$ cat src/rtl/ip_fifo_pkg.sv
// Shared types and elaboration helpers for the ip_fifo family.
package ip_fifo_pkg;

  // Read-port behaviour: registered read or first-word-fall-through.
  typedef enum logic {
    FIFO_STD  = 1'b0,
    FIFO_FWFT = 1'b1
  } fifo_mode_e;

  // Pointer width: address bits plus one wrap bit.
  function automatic int unsigned PTR_W(input int unsigned depth);
    return $clog2(depth) + 1;
  endfunction

  // Power-of-two check for depth (at least 2 entries).
  function automatic bit depth_ok(input int unsigned depth);
    return (depth >= 2) && ((depth & (depth - 1)) == 0);
  endfunction

  // Threshold range checks: almost_full in 1..depth, almost_empty in 0..depth-1.
  function automatic bit levels_ok(input int unsigned depth,
                                   input int unsigned af_level,
                                   input int unsigned ae_level);
    return (af_level >= 1) && (af_level <= depth) && (ae_level <= depth - 1);
  endfunction

endpackage

$ cat src/rtl/ip_fifo_mem.sv
// DEPTH x WIDTH storage: synchronous write port, asynchronous read port.
module ip_fifo_mem #(
  parameter int unsigned WIDTH = 8,
  parameter int unsigned DEPTH = 4
) (
  input  logic                     clk,
  input  logic                     we,
  input  logic [$clog2(DEPTH)-1:0] waddr,
  input  logic [WIDTH-1:0]         wdata,
  input  logic [$clog2(DEPTH)-1:0] raddr,
  output logic [WIDTH-1:0]         rdata
);

  logic [WIDTH-1:0] mem [DEPTH];

  // Write port: store wdata at waddr on enabled edges.
  always_ff @(posedge clk) begin
    if (we) mem[waddr] <= wdata;
  end

  // Read port: combinational lookup.
  always_comb begin
    rdata = mem[raddr];
  end

endmodule

$ cat src/rtl/ip_sync_fifo.sv
// Single-clock FIFO with thresholds, occupancy count, sticky error flags,
// synchronous flush and selectable FWFT read mode.
module ip_sync_fifo
  import ip_fifo_pkg::*;
#(
  parameter int unsigned WIDTH    = 8,
  parameter int unsigned DEPTH    = 4,
  parameter int unsigned AF_LEVEL = DEPTH - 1,
  parameter int unsigned AE_LEVEL = 1,
  parameter int unsigned FWFT     = 0
) (
  input  logic                       clk,
  input  logic                       rst,
  input  logic                       flush,
  input  logic                       wr_en,
  input  logic [WIDTH-1:0]           din,
  input  logic                       rd_en,
  output logic [WIDTH-1:0]           dout,
  output logic                       full,
  output logic                       empty,
  output logic                       almost_full,
  output logic                       almost_empty,
  output logic [$clog2(DEPTH):0]     count,
  output logic                       overflow,
  output logic                       underflow
);

  localparam int unsigned PW = PTR_W(DEPTH);
  localparam int unsigned AW = PW - 1;
  localparam fifo_mode_e  MODE = (FWFT != 0) ? FIFO_FWFT : FIFO_STD;
  localparam logic [PW-1:0] DEPTH_C = PW'(DEPTH);
  localparam logic [PW-1:0] AF_C    = PW'(AF_LEVEL);
  localparam logic [PW-1:0] AE_C    = PW'(AE_LEVEL);

  if (!depth_ok(DEPTH) || !levels_ok(DEPTH, AF_LEVEL, AE_LEVEL)) begin : g_param_check
    $fatal(1, "ip_sync_fifo: DEPTH must be a power of two >= 2, AF_LEVEL in 1..DEPTH, AE_LEVEL in 0..DEPTH-1");
  end

  logic [PW-1:0]    wr_ptr;
  logic [PW-1:0]    rd_ptr;
  logic             wr_acc;
  logic             rd_acc;
  logic [WIDTH-1:0] rd_data;

  // Occupancy is the pointer distance; the wrap bit makes DEPTH distinguishable from 0.
  always_comb begin
    count        = wr_ptr - rd_ptr;
    full         = (count == DEPTH_C);
    empty        = (count == '0);
    almost_full  = (count >= AF_C);
    almost_empty = (count <= AE_C);
    wr_acc       = wr_en && !full && !flush;
    rd_acc       = rd_en && !empty && !flush;
  end

  // Pointer advance and sticky error flags; flush overrides any access.
  always_ff @(posedge clk or posedge rst) begin
    if (rst) begin
      wr_ptr    <= '0;
      rd_ptr    <= '0;
      overflow  <= 1'b0;
      underflow <= 1'b0;
    end else if (flush) begin
      wr_ptr    <= '0;
      rd_ptr    <= '0;
      overflow  <= 1'b0;
      underflow <= 1'b0;
    end else begin
      if (wr_acc) wr_ptr <= wr_ptr + PW'(1);
      if (rd_acc) rd_ptr <= rd_ptr + PW'(1);
      if (wr_en && full)  overflow  <= 1'b1;
      if (rd_en && empty) underflow <= 1'b1;
    end
  end

  ip_fifo_mem #(
    .WIDTH (WIDTH),
    .DEPTH (DEPTH)
  ) u_mem (
    .clk   (clk),
    .we    (wr_acc),
    .waddr (wr_ptr[AW-1:0]),
    .wdata (din),
    .raddr (rd_ptr[AW-1:0]),
    .rdata (rd_data)
  );

  if (MODE == FIFO_FWFT) begin : g_fwft
    // Head entry is presented directly; valid whenever not empty.
    always_comb begin
      dout = rd_data;
    end
  end else begin : g_std
    logic [WIDTH-1:0] dout_q;

    // Registered read data: updates only on an accepted read, holds otherwise.
    always_ff @(posedge clk or posedge rst) begin
      if (rst)         dout_q <= '0;
      else if (rd_acc) dout_q <= rd_data;
    end

    always_comb begin
      dout = dout_q;
    end
  end

endmodule

$ cat config.mk
export PLATFORM = asap7
export DESIGN_NAME = ip_sync_fifo
export DESIGN_NICKNAME = d
export VERILOG_FILES = /design/src/rtl/ip_fifo_pkg.sv /design/src/rtl/ip_fifo_mem.sv /design/src/rtl/ip_sync_fifo.sv
export SDC_FILE = /design/constraint.sdc
export NUM_CORES = 1
export LEC_CHECK = 0
export BUFFER_PORTS_ARGS = -buffer_cell BUFx4_ASAP7_75t_R
export CORE_MARGIN = 1
export CORE_UTILIZATION = 40
export CORNER = TC
export CTS_BUF_LIST = BUFx16f_ASAP7_75t_R
export CTS_CLUSTER_DIAMETER = 10
export DETAILED_ROUTE_END_ITERATION = 7
export MAX_ROUTING_LAYER = M5
export RECOVER_POWER = 50
export SYNTH_ARGS = -nofsm -noshare
export SYNTH_HDL_FRONTEND = slang
export SYNTH_SLANG_ARGS = --single-unit
$ cat constraint.sdc
# times in ps, capacitances in fF
create_clock -name clk -period 360 [get_ports clk]
set_input_delay 36 -clock clk [delete_from_list [all_inputs] [get_ports clk]]
set_output_delay 36 -clock clk [all_outputs]
set_load 1 [all_outputs]
==> results of run 1 <==
[metal layers]
layer  GRT usage  vias to the layer above
M3         0.145                       85
M4        0.0182                       16
M2         0.165                     1410
M1             -                     1012
M6             -                        0
M7             -                        -
M5        0.0171                        0
[synthesized netlist by cell type (all sizes together)]
cell and number:
AND2 7, AND3 3, AND4 7, AO21 5, AO211 2, AO221 1, AO32 1, AOI21 1
AOI211 8, AOI22 8, BUF 25, DFFASRHQN 16, DFFHQN 32, FA 1, INV 29, NAND2 46
NOR2 5, OA211 13, OA31 1, OA33 1, OAI21 8, OAI22 33, OR2 9, OR3 3
OR5 1, TIEHI 1, XNOR2 5
[final timing paths]
path                       cells past startpoint              end             from  slack [ps]
max in group asynchronous                      2        rd_ptr[1]              rst         299
min reg2reg                                    1  u_mem.mem[2][0]  u_mem.mem[2][0]          51
max reg2reg                                   10  u_mem.mem[1][0]        rd_ptr[0]          16
min                                            2        underflow            flush          19
max                                            8     almost_empty        rd_ptr[0]          12
min in group asynchronous                      2         overflow              rst          34
[repair_timing]
| item | in CTS | in global routing |
|---|---|---|
| pin swaps | 3 | 4 |
| hold buffers | 0 | 0 |
| setup endpoints to repair | 13 | 23 |
| cloned | 0 | 0 |
| hold endpoints to repair | 0 | 0 |
| setup buffers | 9 | 2 |
| resized for setup | 2 | 2 |
[critical path, cell delays in order (launching register included)]
cell and delay [ps]:
DFFASRHQNx1 58, INVx1 16, AND2x4 23, FAx1 34, XNOR2x1 33, XNOR2x2 51
INVx6 14, NOR2x1 13, BUFx4 28
[metrics by stage]
step | setup slack [ps] | hold WS [ps] | utilization | total power, mW
after floorplan | -22.2 | 45.4 | - | 0.784
after global routing | -0.199 | 18.8 | 0.484 | 1.11
after global placement | -2.12 | 50.9 | 0.451 | 0.852
final | 11.9 | 18.7 | 0.484 | 1.07
after CTS | 2.80 | 18.3 | 0.482 | 1.07
after detailed placement | -6.61 | 51.2 | 0.451 | 0.856
[sequential cells by signal (all words and copies together) (netlist names)]
signal,count
u_mem.mem,32
dout,8
rd_ptr,3
wr_ptr,3
overflow,1
underflow,1
[cells by family (layout without fill, tap and decap cells)]
group / after synthesis / in the layout / synth area share
AOI/OAI and AO/OA: 82 / 82 / 0.291
xor gates and xnor gates: 5 / 5 / 0.0207
adders and majority gates: 1 / 1 / 0.00518
buffers and inverters: 54 / 87 / 0.105
DFF: 48 / 48 / 0.391
other: 1 / 16 / 0.00111
and+or+nand+nor: 81 / 81 / 0.185
[where the power goes]
group	leakage [nW]	switching, mW	total (mW)	internal, mW
registers	9.98	0.0558	0.337	0.282
clock network	2.85	0.0665	0.167	0.100
logic	25.0	0.301	0.568	0.268
total	37.9	0.423	1.07	0.650
[layout make-up]
cell class / instances / area (um2)
Inverter: 29 / 1.39
Clock inverter: 3 / 0.467
Multi-Input combinational cell: 169 / 19.9
Clock buffer: 5 / 1.60
Fill cell: 492 / 49.6
Tie cell: 16 / 0.700
Tap cell: 72 / 2.10
Sequential cell: 48 / 15.4
Timing Repair Buffer: 50 / 4.91
==> flow_metrics.env, run 1 <==
export IMPL_gp_congestion=0.545
export IMPL_design_area_um2=46.5
export IMPL_synthDominantCellAreaShare=0.237
export IMPL_detail_route_antenna_nets=0
export IMPL_initial_utilization=0.410
export IMPL_finalNetCount=333
export IMPL_tns_ps=0
export IMPL_synth_top_cells_by_area="DFFHQNx1 24%, DFFASRHQNx1 15%, OAI22x1 12%"
export IMPL_routed_via_density=6.44
export IMPL_critPathKind="reg -> out"
export IMPL_overflow=0
export IMPL_area_delta_synth_final_pct=18.0
export IMPL_htreeDepth=2
export IMPL_grt_pass1_vias=2456
export IMPL_clock_skew_ps=1.92
export IMPL_wirelength_um=773
export IMPL_cts_tree="done"
export IMPL_drive_gt1_frac=0.316
export IMPL_numCtsBuffers=5
export IMPL_drv_slew=0
export IMPL_coreArea_um2=96.1
export IMPL_hold_path_class="in -> reg"
export IMPL_grtUsageTotal=0.0928
export IMPL_yosysWarnings=1
export IMPL_fp_dieW_um=11.9
export IMPL_max_freq_ghz=2.87
export IMPL_critPathLaunchType="register"
export IMPL_maxCapViolCount=0
export IMPL_power_density_nw_per_um2=23100
export IMPL_fin_crit_sh=0.967
export IMPL_drtIter0Drc=81
export IMPL_wl_m2_um=315
export IMPL_worstPathRequired_ps=324
export IMPL_irDropWorstVdd_mv=6.64
export IMPL_post_route_drc_count=0
export IMPL_syn_avg_cell_area_um2=0.145
export IMPL_stdcell_count=392
export IMPL_placed_cell_area_um2=43.3
export IMPL_syn_area_um2=39.4
export IMPL_critPathCaptureType="output port"
export IMPL_drt_first_pass_iters=3
export IMPL_die_area_um2=142
export IMPL_grt_pass1_wl_mm=1.25
export IMPL_dieHeight_um=11.9
export IMPL_setup_viol=0
export IMPL_outcome="complete, no violations"
export IMPL_wl_m3_um=391
export IMPL_layout_commonest_cell="NAND2x1"
export IMPL_routed_top_layer="M5"
export IMPL_clock_sinks=48
export IMPL_layout_common_cells="45 x NAND2x1, 33 x OAI22x1, 32 x DFFHQNx1"
export IMPL_synth_cells=272
export IMPL_fin_crit_ps=348
export IMPL_worst_pin_slew_ps=139
export IMPL_diodes=0
export IMPL_hold_viol=0
export IMPL_m4_length_um=50
export IMPL_dp_hpwl_um=543
export IMPL_dp_cells=373
export IMPL_io_buffers=29
export IMPL_clock_latency_ps=41
export IMPL_rows=36
export IMPL_cp_arrival_ps=312
export IMPL_yosysTopAreaCell="DFFHQNx1"
export IMPL_clk_pin_slew_worst_paths_ps=13
export IMPL_clock_path_buffers=2
export IMPL_ys_seq_area_frac=0.391
export IMPL_relSlewSlack=0.566
export IMPL_pin_count=30
export IMPL_grt_max_degree=28
export IMPL_wl_per_cell_um=1.97
export IMPL_leakagePower_nw=37.9
export IMPL_vias=2523
export IMPL_synthDistinctLibCells=36
export IMPL_synth_seq_cells=48
export IMPL_cts_root_buf="BUFx16f"
export IMPL_critical_path_peak_fanout=5
(Power assumes the default switching activity.)
==> run 2: changes to the inputs <==
- BUFFER_PORTS_ARGS: -buffer_cell BUFx4_ASAP7_75t_R -> -buffer_cell BUFx2_ASAP7_75t_R
- SYNTH_HIERARCHICAL: not set -> 1
- SYNTH_MINIMUM_KEEP_SIZE: not set -> 0
==> run 2 against run 1 <==
Effect of this change:
- clock power up 5%
- worst setup slack worse by 5.5 ps
- critical path type is now reg -> reg
- via count up 5.2%
- non-clock buffer count down 1
- core utilization up 1.5 points
- combinational power down 14%
- first-iteration DRC count up 19%
- area after synthesis down 4.3%
- critical endpoint is now u_mem/mem[3][0]
- flip-flop and latch count unchanged
- design area down 2.0%
- worst hold slack worse by 4.9 ps
==> flow_metrics.env, run 2 <==
export IMPL_dp_cells=402
export IMPL_htreeDepth=2
export IMPL_grt_max_degree=35
export IMPL_syn_area_um2=37.7
export IMPL_rsz0062_at_grt="true"
export IMPL_synth_async_reset_ratio=0.333
export IMPL_critical_path_startpoint="rd_ptr[0]"
export IMPL_drive_gt1_frac=0.400
export IMPL_cts_root_buf="BUFx16f"
export IMPL_drv_slew=0
export IMPL_rr_startpoint="rd_ptr[0]"
export IMPL_clock_path_buffers=2
export IMPL_routed_via_density=6.39
export IMPL_clock_skew_ps=2.54
export IMPL_maxCapViolCount=0
export IMPL_clock_latency_ps=41
export IMPL_diodes=0
export IMPL_cts_tree="done"
export IMPL_hold_buffers=0
export IMPL_overflow=0
export IMPL_r2r_end="u_mem/mem[3][0]"
export IMPL_drtIter0Drc=96
export IMPL_synth_comb_area_leader="compound AO/OA/AOI/OAI gates"
export IMPL_vias=2653
export IMPL_pin_count=30
export IMPL_post_route_drc_count=0
export IMPL_cp_arrival_ps=389
export IMPL_synth_cells=287
export IMPL_dieHeight_um=11.7
export IMPL_layout_common_cells="46 x INVx1, 32 x DFFHQNx1, 29 x BUFx2"
export IMPL_worst_pin_slew_ps=136
export IMPL_critPathKind="reg -> reg"
export IMPL_critical_path_peak_fanout=8
export IMPL_drt_first_pass_iters=3
export IMPL_dp_hpwl_um=531
export IMPL_setup_slack_ps=6.34
export IMPL_fin_crit_sh=0.982
export IMPL_initial_utilization=0.413
export IMPL_nFillCells=484
export IMPL_setup_viol=0
export IMPL_yosysTopAreaCell="DFFHQNx1"
export IMPL_critPathCaptureType="register"
export IMPL_grtUsageTotal=0.0866
export IMPL_routed_top_layer="M5"
export IMPL_wl_m3_um=346
export IMPL_wl_m2_um=327
export IMPL_synth_compound_area_frac=0.248
export IMPL_fin_crit_ps=354
export IMPL_finalNetCount=358
export IMPL_wirelength_um=728
export IMPL_layout_commonest_cell="INVx1"
export IMPL_synthAdderAreaFrac=0.00542
export IMPL_m4_length_um=45
export IMPL_io_buffers=29
export IMPL_rows=35
export IMPL_stdcell_count=415
export IMPL_synthDistinctLibCells=36
export IMPL_grt_pass1_wl_mm=1.18
export IMPL_synth_seq_cells=48
export IMPL_outcome="complete, no violations"
export IMPL_netlist_top_cells_count="47 x INVx1, 32 x DFFHQNx1, 26 x AO21x1, 26 x OA21x2, 20 x OA211x2"
export IMPL_grt_pass1_vias=2415
export IMPL_hold_viol=0
export IMPL_area_delta_synth_final_pct=20.9
export IMPL_detail_route_antenna_nets=0
export IMPL_yosysWarnings=33
export IMPL_clock_sinks=48
export IMPL_leakagePower_nw=38.7
export IMPL_clk_pin_slew_worst_paths_ps=11
export IMPL_wl_per_cell_um=1.75
export IMPL_pre_cts_slack_ps=1.62
export IMPL_synth_top_cells_by_area="DFFHQNx1 25%, DFFASRHQNx1 16%, OA21x2 7.0%"
export IMPL_coreArea_um2=91.3
export IMPL_power_density_nw_per_um2=21600
export IMPL_irDropWorstVdd_mv=5.85
export IMPL_fp_dieW_um=11.7
export IMPL_holdWs_ps=13.8
export IMPL_numCtsBuffers=5
export IMPL_critPathLaunchType="register"
export IMPL_syn_avg_cell_area_um2=0.131
export IMPL_crit_end="u_mem/mem[3][0]"
export IMPL_largest_reg_flops=32
export IMPL_yosys_area_share_simple=0.197
export IMPL_hold_path_class="in -> reg"
export IMPL_relSlewSlack=0.576
export IMPL_synth_ff_type="DFFHQNx1"
export IMPL_regToRegSetupSlack_ps=6
export IMPL_largest_register="u_mem/mem"
export IMPL_synthDominantCellAreaShare=0.248
export IMPL_ys_seq_area_frac=0.409
export IMPL_worstPathRequired_ps=396
export IMPL_die_area_um2=137
export IMPL_gp_congestion=0.601
export IMPL_max_freq_ghz=2.83
export IMPL_synth_xor_area_share=0.0306
export IMPL_synth_most_common_cell="INVx1"
export IMPL_rr_worst_depth=12
## run 2: changes by cell type in the layout (fill, tap and decap cells not counted), sizes merged, moves of 8 or more
cell,before,now
INV,31,51
OAI22,33,1
OA21,0,26
AO21,5,36
OR4,0,13
AOI22,8,0
NAND2,46,19
## run 2: logic make-up (layout without fill, tap and decap cells)
family | count (synthesis) | in the layout
simple gates | 78 | 78
compound gates | 89 | 89
other cells | 1 | 16
buf+inv | 63 | 106
xor+xnor | 7 | 7
flops | 48 | 48
fa+ha+maj | 1 | 1
## run 2: critical path, cell delays in order (launching register included)
cell	delay, ps
DFFASRHQNx1	61
INVx2	12
AND2x4	20
FAx1	33
XNOR2x1	34
XNOR2x1	34
INVx5	15
NAND2x2	13
AND3x4	35
AND3x4	32
BUFx6f	23
NOR2x1	11
AO21x1	23
## run 2: worst min path at each step
stage | cells after the start | slack, ps | startpoint | end
after floorplan | 1 | 31 | flush | overflow
after global placement | 1 | 57 | overflow | overflow
after detailed placement | 2 | 57 | flush | overflow
after CTS | 2 | 13 | flush | overflow
after global routing | 2 | 15 | flush | overflow
final | 2 | 14 | flush | overflow
## run 2: layer usage
| layer | global-route usage | vias up |
|---|---|---|
| M1 | - | 1070 |
| M2 | 0.173 | 1477 |
| M3 | 0.124 | 96 |
| M4 | 0.0168 | 10 |
| M5 | 0.0107 | 0 |
| M6 | - | 0 |
| M7 | - | - |
## run 2: stage by stage
stage	cell area [um2]	util	power, mW	setup TNS (ps)
after detailed placement	42.4	0.464	0.778	0
after floorplan	38.8	-	0.710	-1985
after global routing	45.5	0.499	1.02	-67.3
after CTS	44.6	0.489	0.964	0
final	45.5	0.499	0.983	0
after global placement	42.4	0.464	0.777	0
## run 2: final cells by class
class / instances / area [um2] / share of cell area
well taps: 70 / 2.04 / 0.0448
repair buffers: 49 / 4.39 / 0.0964
clock buffers: 6 / 1.92 / 0.0423
multi-input cells: 175 / 18.7 / 0.412
clock inverters: 2 / 0.102 / 0.00224
flip-flops and latches: 48 / 15.4 / 0.338
inverters: 49 / 2.25 / 0.0493
tie cells: 16 / 0.700 / 0.0154
## run 2: timing repair
action	CTS	global route
resized for setup	2	10
cloned	0	0
setup endpoints to repair	6	27
pin swaps	2	4
hold endpoints to repair	0	0
setup buffers	2	3
## run 2: where the power goes
part	switching [mW]	total [mW]	internal [mW]
logic	0.228	0.489	0.260
clock network	0.0599	0.176	0.116
registers	0.0373	0.318	0.281
total	0.326	0.983	0.657
==> run 3: changes to the inputs <==
- ABC_AREA: not set -> 1
- BUFFER_PORTS_ARGS: -buffer_cell BUFx2_ASAP7_75t_R -> -buffer_cell BUFx3_ASAP7_75t_R
==> run 3 against run 2 <==
Effect of this change:
- sequential power increased by 3%
- maximum frequency shrank 2.0%
- largest power group unchanged
- power is 28% higher
- clock-buffer cell count is 1 lower
- flip-flop and latch count unchanged
- clock skew rose by 0.65 ps
- the run now ends with negative setup slack unresolved
- combinational power grew 58%
- via count grew 8.5%
- critical endpoint is now u_mem/mem[1][0]
- die area up 21%
- design area is 22% higher
- wire length grew 11%
==> flow_metrics.env, run 3 <==
export IMPL_outcome="finished, violations left"
export IMPL_violations="negative setup slack"
export IMPL_leakagePower_nw=42.0
export IMPL_grt_pass1_wl_mm=1.35
export IMPL_synth_seq_cells=48
export IMPL_worstPathCellList="INVx4 > NOR2x2 > FAx1 > XNOR2x2 > NOR2x1 > OAI21x1 > NAND2x1 > NOR2x2 > INVx2 > NOR2x2 > BUFx6f > NAND3x1 > NAND2x1"
export IMPL_wl_per_cell_um=1.62
export IMPL_post_route_drc_count=0
export IMPL_yosysWarnings=33
export IMPL_worst_path_max_delay_cell="DFFASRHQNx1"
export IMPL_critPathLaunchType="register"
export IMPL_holdWs_ps=17.6
export IMPL_maxCapViolCount=0
export IMPL_rr_startpoint="wr_ptr[0]"
export IMPL_rsz0062_at_grt="true"
export IMPL_grt_max_degree=28
export IMPL_dp_hpwl_um=593
export IMPL_p_total_mw=1.26
export IMPL_worstPathRequired_ps=396
export IMPL_finalNetCount=435
export IMPL_min_from="din[5]"
export IMPL_vias=2879
export IMPL_wirelength_um=810
export IMPL_pin_count=30
export IMPL_fp_dieW_um=12.9
export IMPL_synth_most_common_cell="OAI21x1"
export IMPL_drive_gt1_frac=0.270
export IMPL_critical_path_startpoint="wr_ptr[0]"
export IMPL_synth_ff_type="DFFHQNx1"
export IMPL_rows=39
export IMPL_ys_seq_area_frac=0.325
export IMPL_drt_first_pass_iters=3
export IMPL_r2r_end="u_mem/mem[1][0]"
export IMPL_hold_path_class="in -> reg"
export IMPL_yosysTopAreaCell="DFFHQNx1"
export IMPL_seq_area_um2=15.4
export IMPL_grt_pass1_vias=2775
export IMPL_synth_cells=362
export IMPL_grtUsageTotal=0.0838
export IMPL_diodes=0
export IMPL_die_area_um2=166
export IMPL_relSlewSlack=0.549
export IMPL_critPathKind="reg -> reg"
export IMPL_clock_sinks=48
export IMPL_wl_m2_um=357
export IMPL_syn_avg_cell_area_um2=0.131
export IMPL_layout_common_cells="79 x OAI21x1, 61 x INVx1, 53 x NOR2x1"
export IMPL_max_freq_ghz=2.77
export IMPL_cp_arrival_ps=397
export IMPL_critPathCaptureType="register"
export IMPL_cp_slowest_stage_delay_ps=70
export IMPL_clock_skew_ps=3.19
export IMPL_nFillCells=628
export IMPL_hold_buffers=0
export IMPL_cts_root_buf="BUFx16f"
export IMPL_power_density_nw_per_um2=22700
export IMPL_tns_ps=-2.92
export IMPL_multi_input_area_um2=26.6
export IMPL_drv_slew=0
export IMPL_clock_latency_ps=42
export IMPL_cpMostUsedCell="NOR2x2"
export IMPL_regToRegSetupSlack_ps=-0.8
export IMPL_fin_crit_sh=1.00
export IMPL_synthDominantCellAreaShare=0.197
export IMPL_dieHeight_um=12.9
export IMPL_coreArea_um2=114
export IMPL_hold_viol=0
export IMPL_layout_commonest_cell="OAI21x1"
export IMPL_rr_worst_depth=13
export IMPL_overflow=0
export IMPL_syn_area_um2=47.3
export IMPL_fin_crit_ps=361
export IMPL_critical_path_peak_fanout=8
export IMPL_cts_tree="done"
export IMPL_wl_m3_um=398
export IMPL_dp_cells=485
export IMPL_synthDistinctLibCells=25
export IMPL_synth_async_reset_ratio=0.333
export IMPL_worst_hold_path_num_cells=3
export IMPL_setup_viol=5
export IMPL_pre_cts_slack_ps=-3.02
export IMPL_detail_route_antenna_nets=0
export IMPL_worst_pin_slew_ps=144
export IMPL_synth_top_cells_by_area="DFFHQNx1 20%, OAI21x1 19%, DFFASRHQNx1 13%"
export IMPL_stdcell_count=500
export IMPL_initial_utilization=0.416
export IMPL_crit_end="u_mem/mem[1][0]"
export IMPL_routed_via_density=5.76
export IMPL_largest_reg_flops=32
export IMPL_setup_slack_ps=-0.818
export IMPL_m4_length_um=38
export IMPL_gp_congestion=0.559
export IMPL_clock_path_buffers=2
export IMPL_largest_register="u_mem/mem"
export IMPL_clk_pin_slew_worst_paths_ps=12
export IMPL_drtIter0Drc=22
export IMPL_netlist_top_cells_count="79 x OAI21x1, 62 x INVx1, 55 x NOR2x1"
export IMPL_irDropWorstVdd_mv=12.9
export IMPL_area_delta_synth_final_pct=17.3
export IMPL_htreeDepth=2
export IMPL_io_buffers=29
export IMPL_numCtsBuffers=5
[run 3: cell types whose count changed after synthesis, sizes merged, moves of 6 or more]
cell	before	now
AND4	12	0
AO21	36	1
AOI21	1	8
BUF	14	20
INV	49	70
NAND2	19	37
NAND3	0	24
NOR2	12	59
OA21	26	2
OA211	20	0
OAI21	1	79
OR3	10	0
OR4	13	0
[run 3: layout make-up]
class / count / area share
flip-flops and latches: 48 / 0.277
clock buffers: 5 / 0.0289
tie cells: 16 / 0.0126
well taps: 78 / 0.0410
clock inverters: 3 / 0.00289
repair buffers: 57 / 0.0970
inverters: 70 / 0.0604
multi-input cells: 223 / 0.480
[run 3: worst min path at each step]
stage / end
CTS: u_mem/mem[2][4]
floorplan: u_mem/mem[3][0]
global placement: u_mem/mem[3][5]
global route: u_mem/mem[0][5]
finish: u_mem/mem[0][5]
detailed placement: u_mem/mem[3][6]
[run 3: layer usage]
layer  global-route usage  part of all wire  vias to the layer above
M1                      -                 -                     1205
M2                  0.151              0.44                     1584
M3                  0.128              0.49                       74
M4                 0.0169             0.047                       16
M5                 0.0172             0.020                        0
M6                      -                 0                        0
M7                      -                 0                        -
[run 3: logic make-up (layout without fill, tap and decap cells)]
kind of cell,count (synthesis),in the layout,share of synthesized area
simple gates,120,120,0.283
compound gates,90,90,0.221
buf+inv,90,135,0.124
flops,48,48,0.325
xor+xnor,12,12,0.0410
fa+ha+maj,1,1,0.00431
other cells,1,16,0.000924
[run 3: worst max-delay path, delay by kind of cell (launching register included)]
| kind | cells | cell delay, ps |
|---|---|---|
| flops | 1 | 70 |
| buf+inv | 3 | 61 |
| simple gates | 7 | 119 |
| xor+xnor | 1 | 46 |
| compound gates | 1 | 13 |
| fa+ha+maj | 1 | 40 |
[run 3: repair_timing]
action / CTS / global route
pin swaps: 3 / 22
setup buffers: 2 / 5
gates resized for setup: 1 / 6
gates cloned: 0 / 0
endpoints found under the setup margin: 13 / 41
[run 3: through the flow]
stage | instance area [um2] | util
final | 55.5 | 0.488
after global routing | 55.5 | 0.488
after CTS | 54.8 | 0.482
after floorplan | 48.6 | -
after detailed placement | 52.8 | 0.464
after global placement | 52.8 | 0.464
[run 3: power by group]
| part | total (mW) | leakage [nW] | internal (mW) | switching (mW) |
|---|---|---|---|---|
| combinational | 0.772 | 29.4 | 0.317 | 0.454 |
| clock | 0.160 | 2.69 | 0.0981 | 0.0623 |
| sequential | 0.326 | 9.85 | 0.278 | 0.0479 |
